$ cat src/rtl/ex_mdu_pkg.sv
// Shared definitions for the EX-stage multiply/divide unit.
//   - mdu_op_e      : op_i encoding driven by EX
//   - mdu_state_e   : ex_mdu control state
//   - Funct*        : MIPS funct codes EX decodes into mdu_op_e
//   - helpers       : op classification used by ex_mdu
package ex_mdu_pkg;

  typedef enum logic [2:0] {
    OpMult  = 3'd0,
    OpMultu = 3'd1,
    OpDiv   = 3'd2,
    OpDivu  = 3'd3,
    OpMadd  = 3'd4,
    OpMaddu = 3'd5,
    OpMsub  = 3'd6,
    OpMsubu = 3'd7
  } mdu_op_e;

  typedef enum logic [1:0] {
    StIdle = 2'd0,
    StMul  = 2'd1,
    StDiv  = 2'd2,
    StFin  = 2'd3
  } mdu_state_e;

  // SPECIAL funct codes
  localparam logic [5:0] FunctMult  = 6'h18;
  localparam logic [5:0] FunctMultu = 6'h19;
  localparam logic [5:0] FunctDiv   = 6'h1a;
  localparam logic [5:0] FunctDivu  = 6'h1b;
  // SPECIAL2 funct codes
  localparam logic [5:0] FunctMadd  = 6'h00;
  localparam logic [5:0] FunctMaddu = 6'h01;
  localparam logic [5:0] FunctMsub  = 6'h04;
  localparam logic [5:0] FunctMsubu = 6'h05;

  // Maps an instruction funct field to an MDU op; valid_o low if not an MDU op.
  function automatic mdu_op_e decode_mdu_op(input logic special2, input logic [5:0] funct,
                                            output logic valid_o);
    mdu_op_e op;
    op      = OpMult;
    valid_o = 1'b1;
    if (!special2) begin
      case (funct)
        FunctMult:  op = OpMult;
        FunctMultu: op = OpMultu;
        FunctDiv:   op = OpDiv;
        FunctDivu:  op = OpDivu;
        default:    valid_o = 1'b0;
      endcase
    end else begin
      case (funct)
        FunctMadd:  op = OpMadd;
        FunctMaddu: op = OpMaddu;
        FunctMsub:  op = OpMsub;
        FunctMsubu: op = OpMsubu;
        default:    valid_o = 1'b0;
      endcase
    end
    return op;
  endfunction

  function automatic logic op_is_div(input mdu_op_e op);
    return (op == OpDiv) || (op == OpDivu);
  endfunction

  function automatic logic op_is_signed(input mdu_op_e op);
    return (op == OpMult) || (op == OpDiv) || (op == OpMadd) || (op == OpMsub);
  endfunction

  function automatic logic op_is_accum(input mdu_op_e op);
    return op[2];
  endfunction

  function automatic logic op_is_sub(input mdu_op_e op);
    return (op == OpMsub) || (op == OpMsubu);
  endfunction

endpackage

$ cat src/rtl/mdu_div_iter.sv
// Radix-2 restoring divider on unsigned W-bit magnitudes.
// One quotient bit per cycle; done_o pulses in the cycle after the last iteration,
// with quot_o/rem_o valid while done_o is high (and held until the next start).
// Ports:
//   clk, rst             clock, synchronous active-high reset
//   abort_i              drop the division in flight (no done_o)
//   start_i              load dividend_i/divisor_i and begin (divisor must be nonzero)
//   busy_o               iterations in progress
//   done_o               single-cycle completion pulse
//   quot_o, rem_o        magnitude quotient and remainder
module mdu_div_iter #(
  parameter int unsigned W = 32
) (
  input  logic         clk,
  input  logic         rst,
  input  logic         abort_i,
  input  logic         start_i,
  input  logic [W-1:0] dividend_i,
  input  logic [W-1:0] divisor_i,
  output logic         busy_o,
  output logic         done_o,
  output logic [W-1:0] quot_o,
  output logic [W-1:0] rem_o
);

  localparam int unsigned CntW = $clog2(W + 1);

  logic [CntW-1:0] cnt_q, cnt_d;
  logic            busy_q, busy_d;
  logic            done_q, done_d;
  logic [W-1:0]    rem_q, rem_d;
  logic [W-1:0]    quo_q, quo_d;
  logic [W-1:0]    dvs_q, dvs_d;

  // Partial remainder shifted left with the next dividend bit; since rem_q < dvs_q
  // the trial difference fits in W+1 bits and its MSB is the borrow.
  logic [W:0] rem_sh;
  logic [W:0] diff;
  assign rem_sh = {rem_q, quo_q[W-1]};
  assign diff   = rem_sh - {1'b0, dvs_q};

  always_comb begin
    cnt_d  = cnt_q;
    busy_d = busy_q;
    done_d = 1'b0;
    rem_d  = rem_q;
    quo_d  = quo_q;
    dvs_d  = dvs_q;
    if (abort_i) begin
      busy_d = 1'b0;
    end else if (start_i) begin
      busy_d = 1'b1;
      cnt_d  = CntW'(W);
      rem_d  = '0;
      quo_d  = dividend_i;
      dvs_d  = divisor_i;
    end else if (busy_q) begin
      if (!diff[W]) begin
        rem_d = diff[W-1:0];
        quo_d = {quo_q[W-2:0], 1'b1};
      end else begin
        rem_d = rem_sh[W-1:0];
        quo_d = {quo_q[W-2:0], 1'b0};
      end
      cnt_d = cnt_q - 1'b1;
      if (cnt_q == CntW'(1)) begin
        busy_d = 1'b0;
        done_d = 1'b1;
      end
    end
  end

  always_ff @(posedge clk) begin
    if (rst) begin
      cnt_q  <= '0;
      busy_q <= 1'b0;
      done_q <= 1'b0;
      rem_q  <= '0;
      quo_q  <= '0;
      dvs_q  <= '0;
    end else begin
      cnt_q  <= cnt_d;
      busy_q <= busy_d;
      done_q <= done_d;
      rem_q  <= rem_d;
      quo_q  <= quo_d;
      dvs_q  <= dvs_d;
    end
  end

  assign busy_o = busy_q;
  assign done_o = done_q;
  assign quot_o = quo_q;
  assign rem_o  = rem_q;

endmodule

$ cat src/rtl/ex_mdu.sv
// EX-stage multiply/divide unit writing HI/LO.
// Multiplies go through a MUL_LAT-deep register pipeline (the final stage is the
// HI/LO output register); divides use mdu_div_iter on magnitudes plus a sign-fix cycle.
// Build option: define EX_MDU_ACCUM_EN to implement MADD(U)/MSUB(U); otherwise those
// op codes complete after MUL_LAT cycles without a HI/LO write.
// Ports:
//   clk, rst                 clock, synchronous active-high reset
//   start_i, op_i            launch op_i (accepted only when idle)
//   opa_i, opb_i             rs/rt operands (dividend/divisor)
//   hi_i, lo_i               forwarded HI/LO for accumulate ops
//   flush_i                  abort the op in flight; suppresses the write in FIN
//   stall_o                  hold EX while the op runs
//   done_o                   single-cycle completion pulse
//   whilo_o, hi_o, lo_o      HI/LO write request and data (data held between results)
module ex_mdu
  import ex_mdu_pkg::*;
#(
  parameter int unsigned W       = 32,
  parameter int unsigned MUL_LAT = 2
) (
  input  logic         clk,
  input  logic         rst,
  input  logic         start_i,
  input  logic [2:0]   op_i,
  input  logic [W-1:0] opa_i,
  input  logic [W-1:0] opb_i,
  input  logic [W-1:0] hi_i,
  input  logic [W-1:0] lo_i,
  input  logic         flush_i,
  output logic         stall_o,
  output logic         done_o,
  output logic         whilo_o,
  output logic [W-1:0] hi_o,
  output logic [W-1:0] lo_o
);

  mdu_state_e   state_q, state_d;
  logic [1:0]   mul_cnt_q, mul_cnt_d;
  logic         wr_q, wr_d;
  logic         neg_quo_q, neg_quo_d;
  logic         neg_rem_q, neg_rem_d;
  logic [W-1:0] hi_q, hi_d;
  logic [W-1:0] lo_q, lo_d;

  mdu_op_e op;
  logic    sgn;
  logic    accept;
  logic    acc_en;
  assign op     = mdu_op_e'(op_i);
  assign sgn    = op_is_signed(op);
  assign accept = (state_q == StIdle) && start_i && !flush_i;

  // Product (and accumulate) is formed from the live inputs; it is captured
  // into the pipeline only on the accept edge.
  logic [2*W-1:0] a_ext, b_ext, product, prod_in, mul_res;
  assign a_ext   = sgn ? {{W{opa_i[W-1]}}, opa_i} : {{W{1'b0}}, opa_i};
  assign b_ext   = sgn ? {{W{opb_i[W-1]}}, opb_i} : {{W{1'b0}}, opb_i};
  assign product = a_ext * b_ext;

`ifdef EX_MDU_ACCUM_EN
  assign acc_en = 1'b1;
  always_comb begin
    prod_in = product;
    if (op_is_accum(op)) begin
      prod_in = op_is_sub(op) ? ({hi_i, lo_i} - product) : ({hi_i, lo_i} + product);
    end
  end
`else
  assign acc_en  = 1'b0;
  assign prod_in = product;
  logic unused_acc;
  assign unused_acc = ^{hi_i, lo_i};
`endif

  if (MUL_LAT == 1) begin : g_lat1
    assign mul_res = prod_in;
  end else begin : g_pipe
    logic [2*W-1:0] pipe_q [MUL_LAT-1];
    always_ff @(posedge clk) begin
      if (rst) begin
        for (int unsigned k = 0; k < MUL_LAT - 1; k++) pipe_q[k] <= '0;
      end else begin
        if (accept) pipe_q[0] <= prod_in;
        for (int unsigned k = 1; k < MUL_LAT - 1; k++) pipe_q[k] <= pipe_q[k-1];
      end
    end
    assign mul_res = pipe_q[MUL_LAT-2];
  end

  // Divider works on magnitudes; -2^(W-1) maps to 2^(W-1) as an unsigned value.
  logic [W-1:0] mag_a, mag_b, div_quo, div_rem;
  logic         div_start, div_done, unused_div_busy;
  assign mag_a = (sgn && opa_i[W-1]) ? (~opa_i + 1'b1) : opa_i;
  assign mag_b = (sgn && opb_i[W-1]) ? (~opb_i + 1'b1) : opb_i;

  mdu_div_iter #(
    .W(W)
  ) u_div (
    .clk        (clk),
    .rst        (rst),
    .abort_i    (flush_i),
    .start_i    (div_start),
    .dividend_i (mag_a),
    .divisor_i  (mag_b),
    .busy_o     (unused_div_busy),
    .done_o     (div_done),
    .quot_o     (div_quo),
    .rem_o      (div_rem)
  );

  always_comb begin
    state_d   = state_q;
    mul_cnt_d = mul_cnt_q;
    wr_d      = wr_q;
    neg_quo_d = neg_quo_q;
    neg_rem_d = neg_rem_q;
    hi_d      = hi_q;
    lo_d      = lo_q;
    div_start = 1'b0;
    unique case (state_q)
      StIdle: begin
        if (start_i) begin
          wr_d      = op_is_accum(op) ? acc_en : 1'b1;
          neg_quo_d = sgn && (opa_i[W-1] ^ opb_i[W-1]);
          neg_rem_d = sgn && opa_i[W-1];
          if (op_is_div(op)) begin
            if (opb_i == '0) begin
              state_d = StFin;
              wr_d    = 1'b0;
            end else begin
              div_start = 1'b1;
              state_d   = StDiv;
            end
          end else if (MUL_LAT == 1) begin
            state_d = StFin;
            if (wr_d) {hi_d, lo_d} = mul_res;
          end else begin
            state_d   = StMul;
            mul_cnt_d = 2'(MUL_LAT - 2);
          end
        end
      end
      StMul: begin
        if (mul_cnt_q == 2'd0) begin
          state_d = StFin;
          if (wr_q) {hi_d, lo_d} = mul_res;
        end else begin
          mul_cnt_d = mul_cnt_q - 2'd1;
        end
      end
      StDiv: begin
        // Sign-fix cycle: remainder follows the dividend, quotient the sign product.
        if (div_done) begin
          state_d = StFin;
          hi_d    = neg_rem_q ? (~div_rem + 1'b1) : div_rem;
          lo_d    = neg_quo_q ? (~div_quo + 1'b1) : div_quo;
        end
      end
      StFin: begin
        state_d = StIdle;
      end
      default: state_d = StIdle;
    endcase
    if (flush_i) begin
      state_d   = StIdle;
      hi_d      = hi_q;
      lo_d      = lo_q;
      div_start = 1'b0;
    end
  end

  always_ff @(posedge clk) begin
    if (rst) begin
      state_q   <= StIdle;
      mul_cnt_q <= 2'd0;
      wr_q      <= 1'b0;
      neg_quo_q <= 1'b0;
      neg_rem_q <= 1'b0;
      hi_q      <= '0;
      lo_q      <= '0;
    end else begin
      state_q   <= state_d;
      mul_cnt_q <= mul_cnt_d;
      wr_q      <= wr_d;
      neg_quo_q <= neg_quo_d;
      neg_rem_q <= neg_rem_d;
      hi_q      <= hi_d;
      lo_q      <= lo_d;
    end
  end

  assign stall_o = ((state_q == StIdle) && start_i) || (state_q == StMul) ||
                   (state_q == StDiv);
  assign done_o  = (state_q == StFin);
  assign whilo_o = (state_q == StFin) && wr_q && !flush_i;
  assign hi_o    = hi_q;
  assign lo_o    = lo_q;

endmodule

$ cat config.mk
export PLATFORM = asap7
export DESIGN_NAME = ex_mdu
export DESIGN_NICKNAME = d
export VERILOG_FILES = /design/src/rtl/ex_mdu_pkg.sv /design/src/rtl/mdu_div_iter.sv /design/src/rtl/ex_mdu.sv
export SDC_FILE = /design/constraint.sdc
export NUM_CORES = 2
export LEC_CHECK = 0
export BUFFER_PORTS_ARGS = -buffer_cell BUFx2_ASAP7_75t_R
export CAP_MARGIN = 20
export CORE_AREA = 0.8 0.8 43.5 43.7
export CORNER = TC
export CTS_CLUSTER_DIAMETER = 25
export CTS_CLUSTER_SIZE = 14
export DETAILED_ROUTE_END_ITERATION = 6
export DIE_AREA = 0 0 44.3 44.5
export HOLD_SLACK_MARGIN = 15.0
export PLACE_DENSITY = 0.77
export SLEW_MARGIN = 15
export SYNTH_ARGS = -nofsm -noshare
export SYNTH_HDL_FRONTEND = slang
export SYNTH_SLANG_ARGS = --single-unit
$ cat constraint.sdc
# times in ps, capacitances in fF
create_clock -name clk -period 1790 [get_ports clk]
set_clock_uncertainty 20 [all_clocks]
set_input_delay 89.5 -clock clk [delete_from_list [all_inputs] [get_ports clk]]
set_output_delay 89.5 -clock clk [all_outputs]
set_load 2 [all_outputs]
$ cat asap7_excerpts/config.mk
# From asap7/config.mk (excerpt)
# The design's config.mk overrides what is set with ?=.
export DONT_USE_CELLS          = *x1p*_ASAP7* *xp*_ASAP7*
export DONT_USE_CELLS          += SDF* ICG*
export IO_PLACER_H             ?= M4
export IO_PLACER_V             ?= M5
export MIN_ROUTING_LAYER       ?= M2
export MIN_CLK_ROUTING_LAYER   ?= M4
export MAX_ROUTING_LAYER       ?= M7
$ cat asap7_excerpts/tech.lef
# From asap7/lef/asap7_tech_1x_201209.lef (excerpt)
LAYER M2
  TYPE ROUTING ;
  DIRECTION HORIZONTAL ;
  WIDTH 0.018 ;
  PITCH 0.045 0.036 ;
END M2
LAYER M3
  TYPE ROUTING ;
  DIRECTION VERTICAL ;
  PITCH 0.036 ;
  WIDTH 0.018 ;
END M3
LAYER M4
  TYPE ROUTING ;
  DIRECTION HORIZONTAL ;
  PITCH 0.048 ;
  WIDTH 0.024 ;
END M4
LAYER M5
  TYPE ROUTING ;
  DIRECTION VERTICAL ;
  PITCH 0.048 ;
  WIDTH 0.024 ;
END M5
LAYER M6
  TYPE ROUTING ;
  DIRECTION HORIZONTAL ;
  PITCH 0.064 ;
  WIDTH 0.032 ;
END M6
LAYER M7
  TYPE ROUTING ;
  DIRECTION VERTICAL ;
  PITCH 0.064 ;
  WIDTH 0.032 ;
  TYPE ROUTING ;
  DIRECTION VERTICAL ;
END M7
# From asap7/lef/asap7sc7p5t_28_R_1x_220121a.lef (excerpt)
SITE asap7sc7p5t
  CLASS CORE ;
  SIZE 0.054 BY 0.270 ;
END asap7sc7p5t
$ cat asap7_excerpts/setRC.tcl
# From asap7/setRC.tcl (excerpt)
# kohm/um and fF/um, for estimates until the routed wires are extracted.
set_layer_rc -layer M2 -resistance 4.62311E-02 -capacitance 1.84542E-01
set_layer_rc -layer M3 -resistance 3.63251E-02 -capacitance 1.53955E-01
set_layer_rc -layer M4 -resistance 2.03083E-02 -capacitance 1.89434E-01
set_layer_rc -layer M5 -resistance 1.93005E-02 -capacitance 1.71593E-01
set_layer_rc -layer M6 -resistance 1.18619E-02 -capacitance 1.76146E-01
set_layer_rc -layer M7 -resistance 1.25311E-02 -capacitance 1.47030E-01
set_wire_rc -signal -resistance 3.23151E-02 -capacitance 1.73323E-01
set_wire_rc -clock -resistance 5.13971E-02 -capacitance 1.44549E-01
$ cat asap7_excerpts/cells.lib
/* Parts of the Liberty data used for synthesis and timing (excerpt, values as in the source). It
   holds, for a selection of cell families, the type with the most total area after synthesis. It
   also covers part of the worst setup path after synthesis. Delay tables are given for some arcs of
   that path. Of an arc's conditions, only those that set its delay on the path are kept. Further
   tables are examples, with their first few index points only. All files have the units and
   conditions of the first. Other cells, attributes and tables are omitted. */
/* asap7/lib/NLDM/asap7sc7p5t_INVBUF_RVT_TT_nldm_220122.lib.gz */
library (asap7sc7p5t_INVBUF_RVT_TT_nldm_211120) {
  delay_model : table_lookup;
  capacitive_load_unit (1,ff);
  leakage_power_unit : "1pW";
  time_unit : "1ps";
  voltage_unit : "1V";
  nom_temperature : 25;
  nom_voltage : 0.7;
  operating_conditions (PVT_0P7V_25C) {
    process : 1;
    temperature : 25;
    voltage : 0.7;
  }
  lu_table_template (delay_template_7x7_x1) {
    variable_1 : input_net_transition;
    variable_2 : total_output_net_capacitance;
  }
  power_lut_template (power_template_7x7_x1) {
    variable_1 : input_transition_time;
    variable_2 : total_output_net_capacitance;
  }
  cell (BUFx2_ASAP7_75t_R) {
    area : 0.0729;
    pin (Y) {
      direction : output;
      function : "A";
      max_capacitance : 92.16;
      timing () {
        related_pin : "A";
        timing_sense : positive_unate;
        timing_type : combinational;
        cell_rise (delay_template_7x7_x1) {
          index_1 ("5, 10, 20, 40, 80, 160, 320");
          index_2 ("1.44, 2.88, 5.76, 11.52, 23.04, 46.08, 92.16");
          values ( \
            "17.1391, 20.4947, 26.5415, 38.1179, 60.9729, 106.576, 197.685", \
            "18.9382, 22.2233, 28.3809, 39.8884, 62.7182, 108.327, 199.436", \
            "22.2077, 25.515, 31.5351, 43.0399, 65.9169, 111.526, 202.637", \
            "27.6291, 31.04, 37.1229, 48.6769, 71.4952, 117.088, 208.215", \
            "34.9755, 38.488, 44.615, 56.2311, 79.1033, 124.755, 215.846", \
            "44.65, 48.4698, 54.6971, 66.3408, 89.2373, 135.164, 226.117", \
            "56.8816, 61.3067, 67.9985, 79.7046, 102.412, 148.057, 239.265" \
          );
        }
      }
    }
    pin (A) {
      direction : input;
      capacitance : 0.534279;
    }
  }
  cell (INVx1_ASAP7_75t_R) {
    area : 0.04374;
    leakage_power () {
      value : 51.1588;
    }
    pin (Y) {
      direction : output;
      function : "!A";
      max_capacitance : 46.08;
      internal_power () {
        related_pin : "A";
        rise_power (power_template_7x7_x1) {
          index_1 ("5, 10, 20");
          index_2 ("0.72, 1.44, 2.88");
          values ( \
            "0.121576, 0.124757, 0.126906", \
            "0.116237, 0.119238, 0.120157", \
            "0.114365, 0.116262, 0.120033" \
          );
        }
      }
    }
    pin (A) {
      direction : input;
      capacitance : 0.619928;
    }
  }
}
/* asap7/lib/NLDM/asap7sc7p5t_SEQ_RVT_TT_nldm_220123.lib */
library (asap7sc7p5t_SEQ_RVT_TT_nldm_220123) {
  cell (DFFHQNx1_ASAP7_75t_R) {
    area : 0.2916;
    leakage_power () {
      value : 229.737;
    }
    pin (QN) {
      direction : output;
      function : "IQN";
      max_capacitance : 46.08;
    }
    pin (CLK) {
      direction : input;
      capacitance : 0.474736;
    }
    pin (D) {
      direction : input;
      capacitance : 0.558822;
    }
    ff (IQN,IQNN) {
      clocked_on : "CLK";
      next_state : "!D";
    }
  }
}
/* asap7/lib/NLDM/asap7sc7p5t_SIMPLE_RVT_TT_nldm_211120.lib.gz */
library (asap7sc7p5t_SIMPLE_RVT_TT_nldm_211120) {
  lu_table_template (delay_template_7x7_x1) {
    variable_1 : input_net_transition;
    variable_2 : total_output_net_capacitance;
  }
  power_lut_template (power_template_7x7_x1) {
    variable_1 : input_transition_time;
    variable_2 : total_output_net_capacitance;
  }
  cell (AND2x2_ASAP7_75t_R) {
    area : 0.08748;
    leakage_power () {
      value : 149.786;
    }
    pin (Y) {
      direction : output;
      function : "(A * B)";
      max_capacitance : 92.16;
    }
    pin (A) {
      direction : input;
      capacitance : 0.483326;
    }
    pin (B) {
      direction : input;
      capacitance : 0.526322;
    }
  }
  cell (FAx1_ASAP7_75t_R) {
    area : 0.20412;
    leakage_power () {
      value : 212.189;
    }
    pin (CON) {
      direction : output;
      function : "(!A * !B) + (!A * !CI) + (!B * !CI)";
      max_capacitance : 46.08;
      internal_power () {
        related_pin : "CI";
        when : "(!A * B)";
        rise_power (power_template_7x7_x1) {
          index_1 ("5, 10");
          index_2 ("0.72, 1.44, 2.88");
          values ( \
            "0.210659, 0.211477, 0.212252", \
            "0.209169, 0.209889, 0.210842" \
          );
        }
      }
    }
    pin (SN) {
      direction : output;
      function : "(A * B * !CI) + (A * !B * CI) + (!A * B * CI) + (!A * !B * !CI)";
      max_capacitance : 46.08;
    }
    pin (A) {
      direction : input;
      capacitance : 1.82696;
    }
    pin (B) {
      direction : input;
      capacitance : 1.99671;
    }
    pin (CI) {
      direction : input;
      capacitance : 1.49446;
    }
  }
  cell (XNOR2x2_ASAP7_75t_R) {
    area : 0.16038;
    leakage_power () {
      value : 236.537;
    }
    pin (Y) {
      direction : output;
      function : "(A * B) + (!A * !B)";
      max_capacitance : 92.16;
      timing () {
        related_pin : "A";
        timing_sense : negative_unate;
        timing_type : combinational;
        when : "!B";
        cell_rise (delay_template_7x7_x1) {
          index_1 ("5, 10, 20, 40, 80, 160, 320");
          index_2 ("1.44, 2.88, 5.76, 11.52, 23.04, 46.08, 92.16");
          values ( \
            "28.9337, 32.2517, 38.2546, 49.8189, 72.6851, 118.278, 209.394", \
            "30.276, 33.5852, 39.6059, 51.1662, 74.0161, 119.601, 210.722", \
            "32.8098, 36.1155, 42.1273, 53.6845, 76.5503, 122.143, 213.258", \
            "36.9053, 40.2208, 46.2383, 57.7968, 80.6537, 126.248, 217.367", \
            "42.6232, 45.9272, 51.9456, 63.5697, 86.4447, 132.03, 223.129", \
            "50.4936, 53.8069, 59.8415, 71.4536, 94.323, 139.968, 231.065", \
            "61.3151, 64.664, 70.7141, 82.2829, 105.116, 150.627, 241.484" \
          );
        }
      }
    }
    pin (A) {
      direction : input;
      capacitance : 0.972655;
    }
    pin (B) {
      direction : input;
      capacitance : 0.940348;
    }
  }
}
; ---- Word-level counts from Yosys, hierarchy flattened
; Memories as Yosys holds them, arrays and structs flattened.
; Index checks and enable logic that the tools add are counted.
[classes]
bitwise = 7
n_eq_ne = 14
mul = 1
reduce_logical = 30
n_addsub = 7
n_mux = 51
[ops]
columns = cell, count
row1 = $mux W32, 15
row2 = $mux W64, 3
row3 = $add A32 B1 Y32 const B, 4
row4 = $not A32 Y32, 4
row5 = $pmux W32 S2, 2
row6 = $mul A64 B64 Y64, 1
row7 = $reduce_or A64 Y1, 1
row8 = $sub A33 B32 Y33, 1
row9 = $logic_not A32 Y1, 1
row10 = $mux W1, 20
row11 = $mux W2, 7
row12 = $mux W6, 2
row13 = $ne A2 B2 Y1 const B, 5
row14 = $pmux W2 S4, 1
row15 = $logic_and A1 B1 Y1, 7
row16 = $eq A3 B2 Y1 const B, 2
row17 = $eq A3 B3 Y1 const B, 2
row18 = $eq A6 B1 Y1 const B, 1
row19 = $logic_or A1 B1 Y1, 6
row20 = $reduce_and A2 Y1, 3
row21 = $reduce_bool A2 Y1, 3
row22 = $sub A6 B1 Y6 const B, 1
row23 = $reduce_and A5 Y1, 1
row24 = $eq A2 B2 Y1 const B, 2
row25 = other kinds (13), 15
[word_totals]
elab_cells = 124
out_inout_bits = 67
n_memories = 1
inputBits = 135
reg_bits = 175
ram_bits = 64
[memory_table]
columns = name, depth, width, rd, rd_clocked_by_memory_dff, wr, line
row1 = g_pipe.pipe_q, 1, 64, 1, 0, 1, ex_mdu.sv:78  ; logic [2*W-1:0] pipe_q [MUL_LAT-1];

; ---- Longest topological paths before layout
[logic_depth]
word_depth = 8
mapped_depth = 41
depth_no_buf = 36

; ---- Modules after synthesis
; From an unflattened synthesis, not the netlist that was laid out.
[hier_totals]
cells_unflattened = 8201
hier_area_um2 = 889.949
[by_module_without_submodules]
columns = mod, seq_area_each_um2, area_each_um2, cells_each, instances
row1 = ex_mdu, 39.366, 788.953, 7413, 1
row2 = mdu_div_iter, 30.326, 100.996, 788, 1

; ---- Worst setup path after synthesis
; No wires, ideal clock.
[synth_timing]
kind = input -> register
startpoint = input port op_i[0]
endpoint = memory g_pipe.pipe_q[0][63] in the netlist's numbering
path_stages = 37
t_arrival_ps = 1521.5
setup_slack_ps = 228.4
t_required_ps = 1749.9
setup_time_ps = 20.1
n_path_buf = 8
cell_sequence = INVx1 BUFx2 BUFx2 BUFx2 BUFx2 BUFx2 BUFx2 AND3x1 BUFx2 FAx1 FAx1 BUFx2 XNOR2x2 FAx1 FAx1 INVx1 MAJx2 AO22x1 XNOR2x2 FAx1 FAx1 FAx1 XNOR2x2 XNOR2x2 XNOR2x2 XNOR2x2 XNOR2x2 XNOR2x2 XNOR2x2 XNOR2x2 XNOR2x2 XNOR2x2 XNOR2x2 XNOR2x2 XNOR2x2 XNOR2x2 OAI22x1
[synth_via]
elab_chain_len = 7
word_cells_on_any_way = 11
cone_classes = 1 x mul / 3 x eq/ne / 3 x mux / 4 x reduce/logical
[synth_rtl]
columns = item, line
row1 = start: declaration, ex_mdu.sv:24  ; input logic [2:0] op_i,
row2 = $eq A3 B2 Y1 or $logic_not A3 Y1 (tied branches), ex_mdu_pkg.sv:68  ; return (op == OpMult) || (op == OpDiv) || (op == OpMadd) || (op == OpMsub);
row3 = $logic_or A1 B1 Y1 (2 in series), ex_mdu_pkg.sv:68
row4 = $logic_or A1 B1 Y1 (*), ex_mdu_pkg.sv:68
row5 = "$mux W64, on equally long branches", "ex_mdu.sv:56, ex_mdu.sv:57"
row6 = $mul A64 B64 Y64 (*), ex_mdu.sv:58  ; assign product = a_ext * b_ext;
row7 = $mux W64 (no source line) (*), --
row8 = end: declaration, ex_mdu.sv:78
; Mark *: on every way between the ends. The rest lies on a longest branch, timed or not.

; ---- Final worst setup path
; Same ends and word-level chain as after synthesis.

; ---- Cells and area after synthesis, for the excerpt's cell types
[synth_cells_by_type]
columns = cell, count, area_um2
row1 = FAx1, 1209, 246.781
row2 = INVx1, 2308, 100.952
row3 = XNOR2x2, 628, 100.719
row4 = AND2x2, 1129, 98.765
row5 = DFFHQNx1, 239, 69.692
row6 = BUFx2, 469, 34.190
row7 = other types (34), 2281, 253.386
row8 = total, 8263, 904.485

; ---- Cell delays on the worst setup path before layout
; No wires, ideal clock.
[synth_launch]
kind = input -> register
input_arrival_ps = 89.5
[synth_arcs]
columns = cell, pins, edge_in_out, input_slew_ps, load_fF, cell_delay_ps
row1 = INVx1, A->Y, fall->rise, 0.0, 2.17, 11.0
row2 = BUFx2, A->Y, rise->rise, 20.9, 5.41, 31.1
row3 = BUFx2, A->Y, rise->rise, 27.5, 5.95, 34.0
row4 = BUFx2, A->Y, rise->rise, 29.9, 6.32, 35.4
row5 = BUFx2, A->Y, rise->rise, 31.6, 6.10, 35.4
row6 = BUFx2, A->Y, rise->rise, 30.6, 6.70, 36.4
row7 = BUFx2, A->Y, rise->rise, 33.2, 6.63, 37.0
row8 = AND3x1, C->Y, rise->rise, 33.0, 0.53, 26.9
row9 = BUFx2, A->Y, rise->rise, 11.8, 3.39, 23.9
row10 = FAx1, A->CON, rise->fall, 18.9, 2.11, 26.6
row11 = FAx1, CI->SN, fall->rise, 39.7, 1.09, 51.1
row12 = BUFx2, A->Y, rise->rise, 48.1, 8.00, 43.1
row13 = [13 not listed], --, --, --, --, --
row14 = XNOR2x2, B->Y, fall->rise, 10.0, 0.94, 28.6
row15 = XNOR2x2, B->Y, rise->fall, 10.4, 0.97, 34.6
row16 = XNOR2x2, A->Y, fall->rise, 10.4, 0.97, 29.3
row17 = XNOR2x2, A->Y, rise->fall, 10.5, 0.97, 34.4
row18 = XNOR2x2, A->Y, fall->rise, 10.4, 0.94, 29.2
row19 = XNOR2x2, B->Y, rise->fall, 10.4, 0.84, 34.2
row20 = XNOR2x2, B->Y, fall->rise, 10.0, 0.94, 28.6
row21 = XNOR2x2, B->Y, rise->fall, 10.4, 0.84, 34.2
row22 = XNOR2x2, B->Y, fall->rise, 10.3, 0.94, 28.7
row23 = XNOR2x2, B->Y, rise->fall, 10.5, 0.97, 34.6
row24 = XNOR2x2, A->Y, fall->fall, 10.5, 0.98, 27.2
row25 = OAI22x1, B1->Y, fall->rise, 10.4, 0.56, 13.0
[synth_capture]
t_arrival_ps = 1521.5
t_required_ps = 1749.9
setup_slack_ps = 228.4

==> metrics.txt <==
unrepaired setup endpoints after global routing false; CTS H-tree depth 1; top post-synthesis cells by area FAx1 27%, INVx1 11%, XNOR2x2 11%, AND2x2 11%, DFFHQNx1 7.7%; CTS Sinks 239; worst min path class reg2reg; vias in the first global route 60472; syn_nets 9607; Resized cells post-CTS 0; post-DP HPWL 17500 µm; fin crit share 0.893; crit-path max FO 32; Critical Path Sink Type flop; Req. time, crit path 1824 ps; fmax 626 MHz; Die H 44.5 µm; gr usage total 0.133; Die Wd 44.3 µm; wire length on M2 6350 µm; antenna viol nets, final 0; Remaining DRCs 0; maxcap violations 0; Setup CP Type in2reg; routed wire length on M3 10900 µm; count of input and output buffers 137; first-pass GRT wire length 33500 µm; Slowest-stage cell, CP FAx1; cells after synthesis 8263; setup total negative slack 0 ps; Post-CTS Hold Fix Bufs 0; status complete, no violations; Rel. slew slack 0.130; Core Rows 158; routed vias/inst 7.60; share of Yosys cell area claimed by the top area cell type 0.273; Highest Signal Layer M6; CP most frequent cell XNOR2x2; DIE AREA 1970 µm²; cell taking the most area after synthesis FAx1; gpl congestion 0.649; Synth Warn # 1; Synth cell types 40; Max Slew Vio Count 0; Final nets 9375; Worst-path clk slew 14 ps; startpoint types input port; Fill cells 8608; CTS buffer count 21; drt pass-1 iters 5; area grow syn2layout 0.463%; CTS tree built; mapped cell area 904 µm²; via count 64085; drt wl/cell 2.58 µm; CP max stage delay 131 ps; DR iter-0 viols 1698; Period minus WS final 1598 ps; Routed Wire Length 21700 µm; Mean Syn Cell Area 0.109 µm²; I/O pin count 202; clock tree buffer depth 3; sequential area share after synthesis 0.0771; Core ar. 1820 µm²; Synth Register Bits 239; largest net degree at the start of global routing 79; Setup-failing EPs final 0; most frequent cells in the layout 2306 x INVx1, 1209 x FAx1, 1129 x AND2x2, 628 x XNOR2x2, 249 x NAND2x1; Antenna diodes 0; Skew-Pair Late Insertion Delay 78 ps; CTS root buf BUFx16f; M4 Routed Length 3970 µm; Final Hold Fails 0; worst-margin pin slew 278 ps; grt ovf 0; starting density of the core 0.497; setup bufs post-CTS 0; critical path data arrival time 1631 ps; commonest non-fill, non-tap cell in the layout INVx1; ys flop type DFFHQNx1; share of cells above drive strength 1 0.358; ys async rst share 0
==> path summary, 6_finish.rpt <==
check	startpoint	to	slack (ps)	cells after the start
worst max-delay path	op_i[0]	g_pipe.pipe_q[0][63]	192	33
worst min-delay path	g_pipe.pipe_q[0][53]	g_pipe.pipe_q[0][53]	34	1
worst max register to register	u_div.rem_o[0]	u_div.rem_o[11]	1032	18
worst min register to register	g_pipe.pipe_q[0][53]	g_pipe.pipe_q[0][53]	34	1
==> per-layer routing <==
metal,GRT usage,up-vias
M5,0.0173,10
M2,0.308,36640
M7,0,-
M4,0.0453,426
M3,0.276,5839
M1,-,21170
M6,0,0
==> sequential cells by signal, summed over array words and instances, names as in the netlist <==
register	cells
u_div.cnt_q	6
wr_q	1
mul_cnt_q	2
state_q	2
u_div.done_o	1
u_div.rem_o	32
neg_quo_q	1
u_div.quot_o	32
lo_o	32
hi_o	32
u_div.busy_o	1
g_pipe.pipe_q	64
neg_rem_q	1
u_div.dvs_q	32
==> cell families (layout without fill, tap and decap cells) <==
family,after synthesis,after routing,share of synthesized area
AND/OR/NAND/NOR,2105,2105,0.206
buffers and inverters,2785,2554,0.150
flip-flops,239,239,0.0771
AO/OA/AOI/OAI,847,847,0.110
adder cells (fa/ha/maj),1424,1424,0.304
XOR/XNOR,863,863,0.153
==> final cells by class <==
cell class | instances | area, µm² | share of cell area
well taps | 396 | 11.5 | 0.0127
clock inverters | 2 | 0.496 | 0.000546
repair buffers | 222 | 18.1 | 0.0199
clock buffers | 22 | 8.91 | 0.00980
multi-input cells | 5239 | 699 | 0.769
inverters | 2308 | 101 | 0.111
flip-flops and latches | 239 | 69.7 | 0.0767
==> stage by stage <==
step                      utilization  setup slack [ps]  cell area, µm²  std cells  hold WS, ps
after global routing            0.499               171             909       8428         35.1
after detailed placement        0.494               107             899       8401         34.0
after floorplan                     -               228             904       8263         30.2
after global placement          0.494               130             899       8401         32.2
after CTS                       0.499               181             908       8425         34.2
final                           0.499               192             909       8428         34.2
==> Yosys cell counts, drive strengths merged, types with 152 or more instances <==
cell type	count
NOR2	174
NAND2	250
AND2	1129
AND3	170
DFFHQN	239
AO21	197
MAJ	215
INV	2308
FA	1209
XOR2	235
OR3	199
OA21	152
BUF	477
XNOR2	628
==> worst max-delay path, delay by kind of cell <==
kind	cells	cell delay, ps
AND/OR/NAND/NOR	1	82
adder cells (fa/ha/maj)	7	447
XOR/XNOR	16	558
buffers and inverters	6	298
AO/OA/AOI/OAI	3	102
Power is not shown: default switching activity piles up to over one toggle a cycle in this logic, so the estimate is an artifact.
